--- src/rtl/flow_count_update_pkg.sv ---
// Shared definitions for the flow measurement path (count update and dump stages).
// Holds FSM/bank encodings and the default parameter set.
package flow_count_update_pkg;

    localparam int DEF_LENGTH_WIDTH  = 16;
    localparam int DEF_ID_WIDTH      = 12;
    localparam int DEF_COUNTER_WIDTH = 20;
    localparam int DEF_ID_READ_NUMBER = 7;
    localparam int DEF_EPOCH_CYCLES  = 1000;
    localparam int DEF_EPOCH_WIDTH   = 32;

    localparam int DROP_CNT_WIDTH = 16;
    localparam int NUM_BANKS      = 2;

    typedef enum logic [2:0] {
        S_IDLE,
        S_WAIT1,
        S_WAIT2,
        S_CALC,
        S_WRITE
    } state_t;

    typedef enum logic {
        BANK1 = 1'b0,
        BANK2 = 1'b1
    } bank_t;

endpackage

--- src/rtl/flow_count_update_epoch_timer.sv ---
// Free-running epoch timer: counts 0..C_EPOCH_CYCLES-1 and pulses tc on the last count.
module epoch_timer #(
    parameter int C_EPOCH_CYCLES = 1000,
    parameter int C_EPOCH_WIDTH  = 32
) (
    input  logic clk,
    input  logic rst,
    output logic tc
);

    localparam logic [C_EPOCH_WIDTH-1:0] LAST_COUNT = C_EPOCH_WIDTH'(C_EPOCH_CYCLES - 1);

    logic [C_EPOCH_WIDTH-1:0] count_reg;

    assign tc = !rst && (count_reg == LAST_COUNT);

    always_ff @(posedge clk) begin
        if (rst) begin
            count_reg <= '0;
        end else if (tc) begin
            count_reg <= '0;
        end else begin
            count_reg <= count_reg + C_EPOCH_WIDTH'(1);
        end
    end

endmodule

--- src/rtl/flow_count_update.sv ---
// Per-flow byte counter update: read-modify-write of a saturating counter into one of
// two ping-pong RAM banks; the banks swap each epoch so the idle one can be drained.
module flow_count_update
    import flow_count_update_pkg::*;
#(
    parameter int C_LENGTH_WIDTH  = DEF_LENGTH_WIDTH,
    parameter int C_ID_WIDTH      = DEF_ID_WIDTH,
    parameter int C_COUNTER_WIDTH = DEF_COUNTER_WIDTH,
    parameter int ID_READ_NUMBER  = DEF_ID_READ_NUMBER,
    // Must be >= 5*(ID_READ_NUMBER+1)+10 so a closed bank is drained within one epoch.
    parameter int C_EPOCH_CYCLES  = DEF_EPOCH_CYCLES,
    parameter int C_EPOCH_WIDTH   = DEF_EPOCH_WIDTH
) (
    input  logic                       clk,
    input  logic                       rst,
    input  logic                       in_valid,
    input  logic [C_ID_WIDTH-1:0]      in_id,
    input  logic [C_LENGTH_WIDTH-1:0]  in_length,
    output logic                       out_ready,
    output logic                       out_ram_en1a,
    output logic                       out_ram_en2a,
    output logic                       out_ram_regce1a,
    output logic                       out_ram_regce2a,
    output logic                       out_ram_wen1a,
    output logic                       out_ram_wen2a,
    output logic [C_ID_WIDTH-1:0]      out_ram_addr1a,
    output logic [C_ID_WIDTH-1:0]      out_ram_addr2a,
    output logic [C_COUNTER_WIDTH-1:0] out_ram_din1a,
    output logic [C_COUNTER_WIDTH-1:0] out_ram_din2a,
    input  logic [C_COUNTER_WIDTH-1:0] in_ram_dout1a,
    input  logic [C_COUNTER_WIDTH-1:0] in_ram_dout2a,
    output logic                       out_ready_read_1,
    output logic                       out_ready_read_2,
    output logic [DROP_CNT_WIDTH-1:0]  out_drop_cnt
);

    localparam logic [C_ID_WIDTH-1:0] MAX_ID = C_ID_WIDTH'(ID_READ_NUMBER);
    localparam int SUM_WIDTH = C_COUNTER_WIDTH + 1;

    state_t                      state_reg, state_next;
    bank_t                       bank_reg;
    bank_t                       bank_lat_reg;
    logic [C_ID_WIDTH-1:0]       id_reg;
    logic [C_LENGTH_WIDTH-1:0]   length_reg;
    logic [C_COUNTER_WIDTH-1:0]  sum_reg;
    logic                        swap_pending_reg;
    logic [DROP_CNT_WIDTH-1:0]   drop_cnt_reg;
    logic                        epoch_tc;

    logic idle;
    logic swap_take;
    logic ready;
    logic accept;
    logic rmw_start;
    logic drop;

    logic [C_COUNTER_WIDTH-1:0] dout_sel;
    logic [SUM_WIDTH-1:0]       sum_wide;
    logic [C_COUNTER_WIDTH-1:0] sat_sum;

    bank_t                      drive_bank;
    logic                       port_en;
    logic                       port_regce;
    logic                       port_wen;
    logic [C_ID_WIDTH-1:0]      port_addr;
    logic [C_COUNTER_WIDTH-1:0] port_din;

    logic [NUM_BANKS-1:0]       bank_en;
    logic [NUM_BANKS-1:0]       bank_regce;
    logic [NUM_BANKS-1:0]       bank_wen;
    logic [C_ID_WIDTH-1:0]      bank_addr [NUM_BANKS];
    logic [C_COUNTER_WIDTH-1:0] bank_din  [NUM_BANKS];

    epoch_timer #(
        .C_EPOCH_CYCLES (C_EPOCH_CYCLES),
        .C_EPOCH_WIDTH  (C_EPOCH_WIDTH)
    ) u_epoch_timer (
        .clk (clk),
        .rst (rst),
        .tc  (epoch_tc)
    );

    // A pending swap blocks acceptance so the bank flips between records, never mid-RMW.
    assign idle      = (state_reg == S_IDLE);
    assign swap_take = idle && swap_pending_reg;
    assign ready     = idle && !swap_pending_reg && !rst;
    assign accept    = in_valid && ready;
    assign rmw_start = accept && (in_id <= MAX_ID);
    assign drop      = accept && (in_id > MAX_ID);

    assign dout_sel = (bank_lat_reg == BANK2) ? in_ram_dout2a : in_ram_dout1a;
    assign sum_wide = {1'b0, dout_sel} + SUM_WIDTH'(length_reg);
    assign sat_sum  = sum_wide[C_COUNTER_WIDTH] ? '1 : sum_wide[C_COUNTER_WIDTH-1:0];

    always_ff @(posedge clk) begin
        if (rst) begin
            state_reg <= S_IDLE;
        end else begin
            state_reg <= state_next;
        end
    end

    always_comb begin
        state_next = state_reg;
        case (state_reg)
            S_IDLE:  if (rmw_start) state_next = S_WAIT1;
            S_WAIT1: state_next = S_WAIT2;
            S_WAIT2: state_next = S_CALC;
            S_CALC:  state_next = S_WRITE;
            S_WRITE: state_next = S_IDLE;
            default: state_next = S_IDLE;
        endcase
    end

    // Address and enables stay up through the wait states so the registered read holds.
    always_comb begin
        drive_bank = bank_lat_reg;
        port_en    = 1'b0;
        port_regce = 1'b0;
        port_wen   = 1'b0;
        port_addr  = '0;
        port_din   = '0;
        case (state_reg)
            S_IDLE: begin
                drive_bank = bank_reg;
                if (rmw_start) begin
                    port_en    = 1'b1;
                    port_regce = 1'b1;
                    port_addr  = in_id;
                end
            end
            S_WAIT1, S_WAIT2, S_CALC: begin
                port_en    = 1'b1;
                port_regce = 1'b1;
                port_addr  = id_reg;
            end
            S_WRITE: begin
                port_en    = 1'b1;
                port_regce = 1'b1;
                port_wen   = 1'b1;
                port_addr  = id_reg;
                port_din   = sum_reg;
            end
            default: ;
        endcase
        if (rst) begin
            port_en    = 1'b0;
            port_regce = 1'b0;
            port_wen   = 1'b0;
            port_addr  = '0;
            port_din   = '0;
        end
    end

    always_ff @(posedge clk) begin
        if (rst) begin
            bank_reg         <= BANK1;
            bank_lat_reg     <= BANK1;
            swap_pending_reg <= 1'b0;
            drop_cnt_reg     <= '0;
            id_reg           <= '0;
            length_reg       <= '0;
            sum_reg          <= '0;
        end else begin
            if (swap_take) begin
                bank_reg <= (bank_reg == BANK1) ? BANK2 : BANK1;
            end
            // A terminal count arriving as the swap is taken is absorbed, not queued.
            swap_pending_reg <= swap_take ? 1'b0 : (swap_pending_reg | epoch_tc);
            if (drop) begin
                drop_cnt_reg <= drop_cnt_reg + DROP_CNT_WIDTH'(1);
            end
            if (rmw_start) begin
                id_reg       <= in_id;
                length_reg   <= in_length;
                bank_lat_reg <= bank_reg;
            end
            if (state_reg == S_CALC) begin
                sum_reg <= sat_sum;
            end
        end
    end

    for (genvar gi = 0; gi < NUM_BANKS; gi++) begin : g_bank
        localparam bank_t GI_BANK = bank_t'(gi);
        logic sel;
        assign sel            = (drive_bank == GI_BANK);
        assign bank_en[gi]    = sel & port_en;
        assign bank_regce[gi] = sel & port_regce;
        assign bank_wen[gi]   = sel & port_wen;
        assign bank_addr[gi]  = sel ? port_addr : '0;
        assign bank_din[gi]   = sel ? port_din : '0;
    end

    assign out_ram_en1a    = bank_en[0];
    assign out_ram_en2a    = bank_en[1];
    assign out_ram_regce1a = bank_regce[0];
    assign out_ram_regce2a = bank_regce[1];
    assign out_ram_wen1a   = bank_wen[0];
    assign out_ram_wen2a   = bank_wen[1];
    assign out_ram_addr1a  = bank_addr[0];
    assign out_ram_addr2a  = bank_addr[1];
    assign out_ram_din1a   = bank_din[0];
    assign out_ram_din2a   = bank_din[1];

    assign out_ready        = ready;
    assign out_ready_read_1 = (bank_reg == BANK2);
    assign out_ready_read_2 = (bank_reg == BANK1);
    assign out_drop_cnt     = drop_cnt_reg;

endmodule
--- config.mk ---
export PLATFORM = ihp-sg13g2
export DESIGN_NAME = flow_count_update
export DESIGN_NICKNAME = d
export VERILOG_FILES = /design/src/rtl/flow_count_update_pkg.sv /design/src/rtl/flow_count_update_epoch_timer.sv /design/src/rtl/flow_count_update.sv
export SDC_FILE = /design/constraint.sdc
export NUM_CORES = 1
export LEC_CHECK = 0
export BUFFER_PORTS_ARGS = -buffer_cell sg13g2_buf_4
export CAP_MARGIN = 25
export CORE_AREA = 18 18 169 172
export DETAILED_ROUTE_END_ITERATION = 10
export DIE_AREA = 0 0 187 190
export PLACE_DENSITY = 0.78
export SETUP_SLACK_MARGIN = 0.2
export SYNTH_ARGS = -nofsm -noshare
export SYNTH_HDL_FRONTEND = slang
export SYNTH_SLANG_ARGS = --single-unit
--- constraint.sdc ---
create_clock -name clk -period 2.4 [get_ports clk]
set_clock_uncertainty 0.1 [all_clocks]
set_input_delay 0.72 -clock clk [delete_from_list [all_inputs] [get_ports clk]]
set_output_delay 0.72 -clock clk [all_outputs]
set_load 0.1 [all_outputs]
==> flow_metrics.tcl, run 1 <==
set metrics [dict create \
    run_status "complete, but fails checks" \
    failed_checks "fanout limit, setup timing" \
    largest_register_ffs 32 \
    area_growth_syn_to_layout_pct 60.8 \
    post_route_cells_drive_above_1_share_pct 28.4 \
    timing.rr.start "bank_lat_reg" \
    port-buffer-count 159 \
    cts_buffers 17 \
    grt_overflow 0 \
    num_vias 6458 \
    floorplan.die_area_sq_um 35500 \
    tightestPinTransition_ps 336 \
    crit_path_launch_type "input port" \
    ioPinCount 160 \
    p_per_area_nw_per_um2 226 \
    final_cell_mix "sg13g2_buf_1 (122), sg13g2_tiehi (102), sg13g2_dfrbpq_1 (97), sg13g2_buf_4 (90), sg13g2_nand2_1 (77)" \
    clock_tree_from_tritoncts "built" \
    timing_hold_violations_final 0 \
    finalCriticalPeriod_ps 2510 \
    timing_max_transition_violations_final 0 \
    worst_ep_arrival_time_ps 1690 \
    grt_util_all_layers_pct 9.69 \
    max_cap_viol_count 0 \
    nets 1190 \
    setup_viol 10 \
    preCtsSetupSlack_ps -182 \
    cp-end-kind "primary output" \
    syn-mean-instance-area_sq_um 15.3 \
    global_route.usage.metal2_pct 26.0 \
    yosys_warnings 1 \
    gp_routability_congestion 0.511 \
    synth_cell_type_count 37 \
    final-instance-count-excl-fill 1127 \
    htreeDepth 4 \
    worst_ep_required_time_ps 1580 \
    reg2reg_to "sum_reg[2]" \
    chipHeight_um 190 \
    antenna_found_initial 0 \
    setup_ws_ps -112 \
    global_route_wire_length_before_repair_um 40100 \
    insertion_delay_ps 300 \
    synth_cells 733 \
    area_after_dpl_sq_um 14800 \
    die_x_um 187 \
    antenna_left 0 \
    total_length_of_routed_wires_um 29900 \
    max_freq_ghz 0.398 \
    whs_path_depth 1 \
    unrepaired_setup_endpoints_after_global_routing "yes" \
    leading_cell_type_in_the_layout_fill_and_taps_excluded "sg13g2_buf_1" \
    leakagePower_nw 514 \
    maximum_number_of_pins_on_one_net_before_global_route_repair 17 \
    tap-cell-count 0 \
    final_design_area_no_fill_sq_um 18000 \
    place_inst 1055 \
    pre_antenna_drt_iters 5 \
    initial_utilization_pct 49.1 \
    grtUsagemetal3_pct 13.8 \
    crit_path_max_fanout 5 \
    sequential_share_of_the_synthesized_area_pct 44.7 \
    synth.ff_latch_count 102 \
    groute.layer.metal4.usage_pct 0.160 \
    post-dp-hpwl_um 19100 \
    most_crowded_layer_gr "Metal2" \
    min_to "id_reg[9]" \
    finalSetupTns_ps -661 \
    detail_route.vias_per_cell 5.73 \
    cts_hold_buffers 0 \
    setup.worst_path.class "input port to primary output" \
    total_power_mw 4.06 \
    slew-limit-headroom_pct 86.6 \
    drt-initial-drc-count 502 \
    cts_buffer_depth 2 \
    clock_sink_count 102 \
    worst-r2r-cell-count 13 \
    worstHoldPathType "flop to flop" \
    cts.root.buffer_cell "sg13g2_buf_8" \
    cell_area_synth_sq_um 11200 \
    peakVddDrop_mv 5.48 \
    number_of_global_route_vias_before_repair 5903 \
    post_drt_wl_per_cell_um 26.5 \
    hold_wc_startpoint "id_reg[9]" \
    final.period_utilization_pct 105 \
    fp.coreArea_sq_um 22800 \
    cts.clk_slew.worst_paths_ps 30 \
    drt_drc_violations_left 0 \
    fanout_violations 1 \
    r2r_slack_ps 60 \
    std_cell_rows 40 \
    antennaDiodeCount 0 \
]
[cells in the mapped netlist (all sizes together)]
cell type,instances,area [sq um]
o21ai,20,181
mux2,18,327
a22oi,4,43.4
a21oi,46,423
a21o,7,88.9
nand4,10,109
nor2,90,657
nor3,20,189
nor2b,6,54.4
buf,48,450
nand2b,2,18.1
or4,3,43.5
and3,4,50.8
nand2,87,631
a221oi,21,305
nand3,15,136
nand3b,1,12.7
inv,41,223
or3,2,25.4
and2,71,646
xnor2,47,682
xor2,29,421
and4,8,116
nor4,20,250
or2,10,90.7
tiehi,1,7.26
dfrbpq,102,5000
[layer usage]
layer / vias up / routed length (um)
Metal1: 3205 / -
Metal4: 4 / 1790
Metal2: 2964 / 16600
Metal3: 285 / 11500
Metal5: - / 39
[final cells by class]
cell class	instances	area (sq um)
flip-flops and latches	102	5010
clock buffers	17	749
fillers	829	4820
repair buffers	314	5320
inverters	41	243
tie cells	102	740
multi-input cells	541	5860
clock inverters	10	54.4
[worst max-delay path, cell delays in order]
cell            delay, ps
sg13g2_buf_16          60
sg13g2_nor4_2         130
sg13g2_nand3_1        170
sg13g2_nor2_2         170
sg13g2_a22oi_1        120
sg13g2_buf_1          100
sg13g2_nor3_2          90
sg13g2_buf_8          130
[cell families (layout without fill, tap and decap cells)]
family                 count (synthesis)  count (layout)  share of synthesized area, %
buffers and inverters                 89             382                          6.02
XOR/XNOR                              76              76                          9.87
other                                  1             102                        0.0649
multiplexers                          18              18                          2.92
AO/OA/AOI/OAI                         98              98                          9.32
flip-flops                           102             102                          44.7
AND/OR/NAND/NOR                      349             349                          27.1
[timing repair]
action / CTS / global route
gates resized for setup: 133 / 52
endpoints found under the setup margin: 90 / 93
pin swaps: 33 / 50
setup buffers: 11 / 34
[metrics by stage]
stage,utilization [%],hold slack (ps)
finish,78.9,185
global route,78.9,194
CTS,75.1,185
detailed placement,65.2,176
global placement,65.2,175
floorplan,-,163
[worst max path at each step]
stage                   from                 to  slack, ps  cells after the start
finish              in_id[8]  out_ram_addr1a[1]       -110                      8
global route        in_id[8]  out_ram_addr1a[1]       -220                      8
CTS                 in_id[8]  out_ram_addr2a[0]       -100                      8
detailed placement  in_id[5]  out_ram_addr2a[0]       -180                      8
global placement    in_id[5]  out_ram_addr2a[0]       -190                      8
floorplan                rst    out_ram_regce1a       -630                      9
[report_power, final]
group	internal, mW	switching [mW]	total [mW]
Combinational	0.115	0.113	0.228
Clock	1.01	0.512	1.52
Sequential	2.31	0.00352	2.31
No activity file was read; power rests on OpenSTA's default activity.
==> run 2: changes to the inputs <==
ABC_AREA = 1   (was unset)
CORE_AREA = 18 18 167 170   (was 18 18 169 172)
DIE_AREA = 0 0 185 188   (was 0 0 187 190)
PLACE_DENSITY = 0.77   (was 0.78)
==> run 2 against run 1 <==
The run still ends with fanout limit, setup timing unresolved; flip-flop and latch count unchanged; combinational power grew 78%; via count up 13%; critical path depth increased by 24; die area is 2.1% lower; synthesized cell count rose by 3.3%; cell area rose by 4.1%; synthesized area is 5.1% lower; sequential share of layout area is 1.1 points lower; register-to-register slack worse by 380 ps; clock power about the same; critical path type is now flop to flop; largest cell class is now non-clock buffers.
==> flow_metrics.tcl, run 2 <==
set metrics [dict create \
    slowest_stage "sg13g2_dfrbpq_2" \
    post_synth_main_area_contributors "sg13g2_dfrbpq_1 (47%), sg13g2_nor2_1 (7.9%), sg13g2_nand2_1 (5.4%)" \
    groute.layer.metal4.usage_pct 0.930 \
    multi_input_comb_area_sq_um 5550 \
    cts_buffers 17 \
    initial_utilization_pct 48.5 \
    max_cap_viol_count 0 \
    worstHoldPathType "flop to flop" \
    synth.ff_latch_count 102 \
    insertion_delay_ps 300 \
    final_cell_mix "sg13g2_buf_1 (197), sg13g2_tiehi (102), sg13g2_dfrbpq_1 (97), sg13g2_inv_1 (93), sg13g2_buf_8 (93)" \
    total_power_mw 4.28 \
    crit_path_launch_type "flop" \
    total_length_of_routed_wires_um 34300 \
    yosys_warnings 1 \
    post-dp-hpwl_um 18200 \
    area_growth_syn_to_layout_pct 76.4 \
    leakagePower_nw 422 \
    worst_ep_arrival_time_ps 2780 \
    largest_register_ffs 32 \
    max_freq_ghz 0.368 \
    peakVddDrop_mv 5.57 \
    synth.top_cells.by_count "sg13g2_nor2_1 (116), sg13g2_dfrbpq_1 (102), sg13g2_inv_1 (99)" \
    most_crowded_layer_gr "Metal2" \
    post_synthesis_simple_gate_area_fraction_pct 30.7 \
    grtUsagemetal3_pct 14.5 \
    sequential_share_of_the_synthesized_area_pct 47.1 \
    synth.largest_area_cell "sg13g2_dfrbpq_1" \
    post_route_cells_drive_above_1_share_pct 38.0 \
    std_cell_rows 39 \
    num_vias 7292 \
    floorplan.die_area_sq_um 34800 \
    gp_routability_congestion 0.512 \
    cts_buffer_depth 2 \
    post_drt_wl_per_cell_um 26.6 \
    setup_viol 84 \
    cts.root.buffer_cell "sg13g2_buf_8" \
    preCtsSetupSlack_ps -233 \
    nets 1351 \
    filler_cell_count 661 \
    unrepaired_setup_endpoints_after_global_routing "yes" \
    die_x_um 185 \
    timing.critical_path.slowest_cell_delay_ps 190 \
    syn-mean-instance-area_sq_um 14.0 \
    drt_drc_violations_left 0 \
    detail_route.vias_per_cell 5.66 \
    port-buffer-count 159 \
    number_of_global_route_vias_before_repair 6471 \
    failed_checks "fanout limit, setup timing" \
    synth_comb_area_leader "simple AND/OR/NAND/NOR gates" \
    tap-cell-count 0 \
    leading_cell_type_in_the_layout_fill_and_taps_excluded "sg13g2_buf_1" \
    grt_util_all_layers_pct 10.6 \
    fraction_of_synthesized_cell_area_in_xor_and_xnor_cells_pct 2.46 \
    timing_max_transition_violations_final 0 \
    p_per_area_nw_per_um2 229 \
    antennaDiodeCount 0 \
    fp.coreArea_sq_um 21900 \
    synth_most_common_cell "sg13g2_nor2_1" \
    pre_antenna_drt_iters 5 \
    cts.clk_slew.worst_paths_ps 30 \
    tightestPinTransition_ps 331 \
    setup_ws_ps -315 \
    drt-initial-drc-count 601 \
    htreeDepth 4 \
    synth_compound_gate_area_share_pct 9.29 \
    cp-end-kind "flop" \
    cell_area_synth_sq_um 10600 \
    timing_hold_violations_final 0 \
    antenna_left 0 \
    fanout_violations 1 \
    global_route.usage.metal2_pct 28.6 \
    synth_cells 757 \
    setup.worst_path.class "flop to flop" \
    final-seq-area_sq_um 5010 \
    clock_sink_count 102 \
    clock_tree_from_tritoncts "built" \
    grt_overflow 0 \
    ioPinCount 160 \
    synth_mux_area_share_pct 2.05 \
    crit_path_max_fanout 3 \
    chipHeight_um 188 \
    run_status "complete, but fails checks" \
    synth_cell_type_count 31 \
    dominant_register_cell_in_the_synthesized_netlist "sg13g2_dfrbpq_1" \
    global_route_wire_length_before_repair_um 43200 \
    final.period_utilization_pct 113 \
    slew-limit-headroom_pct 86.8 \
    post-synth-top-area-fraction_pct 47.1 \
    finalCriticalPeriod_ps 2720 \
    worst_ep_required_time_ps 2470 \
    maximum_number_of_pins_on_one_net_before_global_route_repair 17 \
    antenna_found_initial 0 \
]
==> run 2: cell count changes after synthesis, moves of 10 or more <==
cell / change
sg13g2_nor2b_2: +11
sg13g2_a221oi_1: -21
sg13g2_xnor2_1: -37
sg13g2_xor2_1: -21
sg13g2_or2_1: -10
sg13g2_inv_1: +58
sg13g2_nand2_2: +23
sg13g2_a21oi_1: +11
sg13g2_nand2b_1: +26
sg13g2_nor2_1: +27
sg13g2_and2_1: -63
sg13g2_o21ai_1: +29
sg13g2_nor3_1: +34
==> run 2: per-stage QoR <==
stage	setup TNS [ps]	cell area [sq um]	instances	utilization (%)	hold slack, ps
5_1_grt	-17360	18700	1288	85.6	217
6_report	-9080	18700	1288	85.6	200
2_1_floorplan	-57100	11700	858	-	159
3_3_place_gp	-7510	14400	1077	65.8	173
4_1_cts	-647	17500	1234	80.3	203
3_5_place_dp	-8880	14400	1077	65.8	177
==> run 2: power breakdown <==
part / total, mW / switching [mW] / internal (mW)
combinational: 0.406 / 0.202 / 0.204
sequential: 2.32 / 0.00625 / 2.32
clock: 1.55 / 0.538 / 1.01
total: 4.28 / 0.746 / 3.53
==> run 2: what timing repair did <==
| item | in CTS | in global routing |
|---|---|---|
| gates resized for setup | 187 | 133 |
| hold buffers | 0 | 0 |
| setup endpoints to repair | 101 | 117 |
| pin swaps | 51 | 61 |
| setup buffers | 130 | 54 |
==> run 2: worst paths after layout <==
path | startpoint | to | slack, ps | cells after the start
worst max-delay path | state_reg[2] | out_ready_read_1 | -320 | 32
worst min-delay path | out_drop_cnt[15] | out_drop_cnt[15] | 200 | 1
worst max register to register | state_reg[2] | out_ready_read_1 | -320 | 32
worst min register to register | out_drop_cnt[15] | out_drop_cnt[15] | 200 | 1
==> run 2: worst max-delay path: cells and delay by family (launching register included) <==
family	cells	cell delay [ps]
flops	1	190
buf+inv	27	1880
compound gates	2	160
simple gates	3	230
==> run 2: logic make-up after synthesis <==
group | after synthesis
buf+inv | 139
other cells | 1
flops | 102
xor+xnor | 18
compound gates | 108
mux | 12
simple gates | 377
==> run 2: area by class of cell <==
type	instances	share of cell area [%]
clock buffer	17	4.01
clock inverter	10	0.291
inverter	103	3.44
multi-input combinational	515	29.6
sequential	102	26.8
tie	102	3.96
timing repair buffer	439	31.9
==> run 2: per-layer routing <==
layer / part of all wire, % / wire length [um]
Metal2: 55 / 18700
Metal3: 35 / 11900
Metal4: 11 / 3610
Metal5: 0.090 / 31
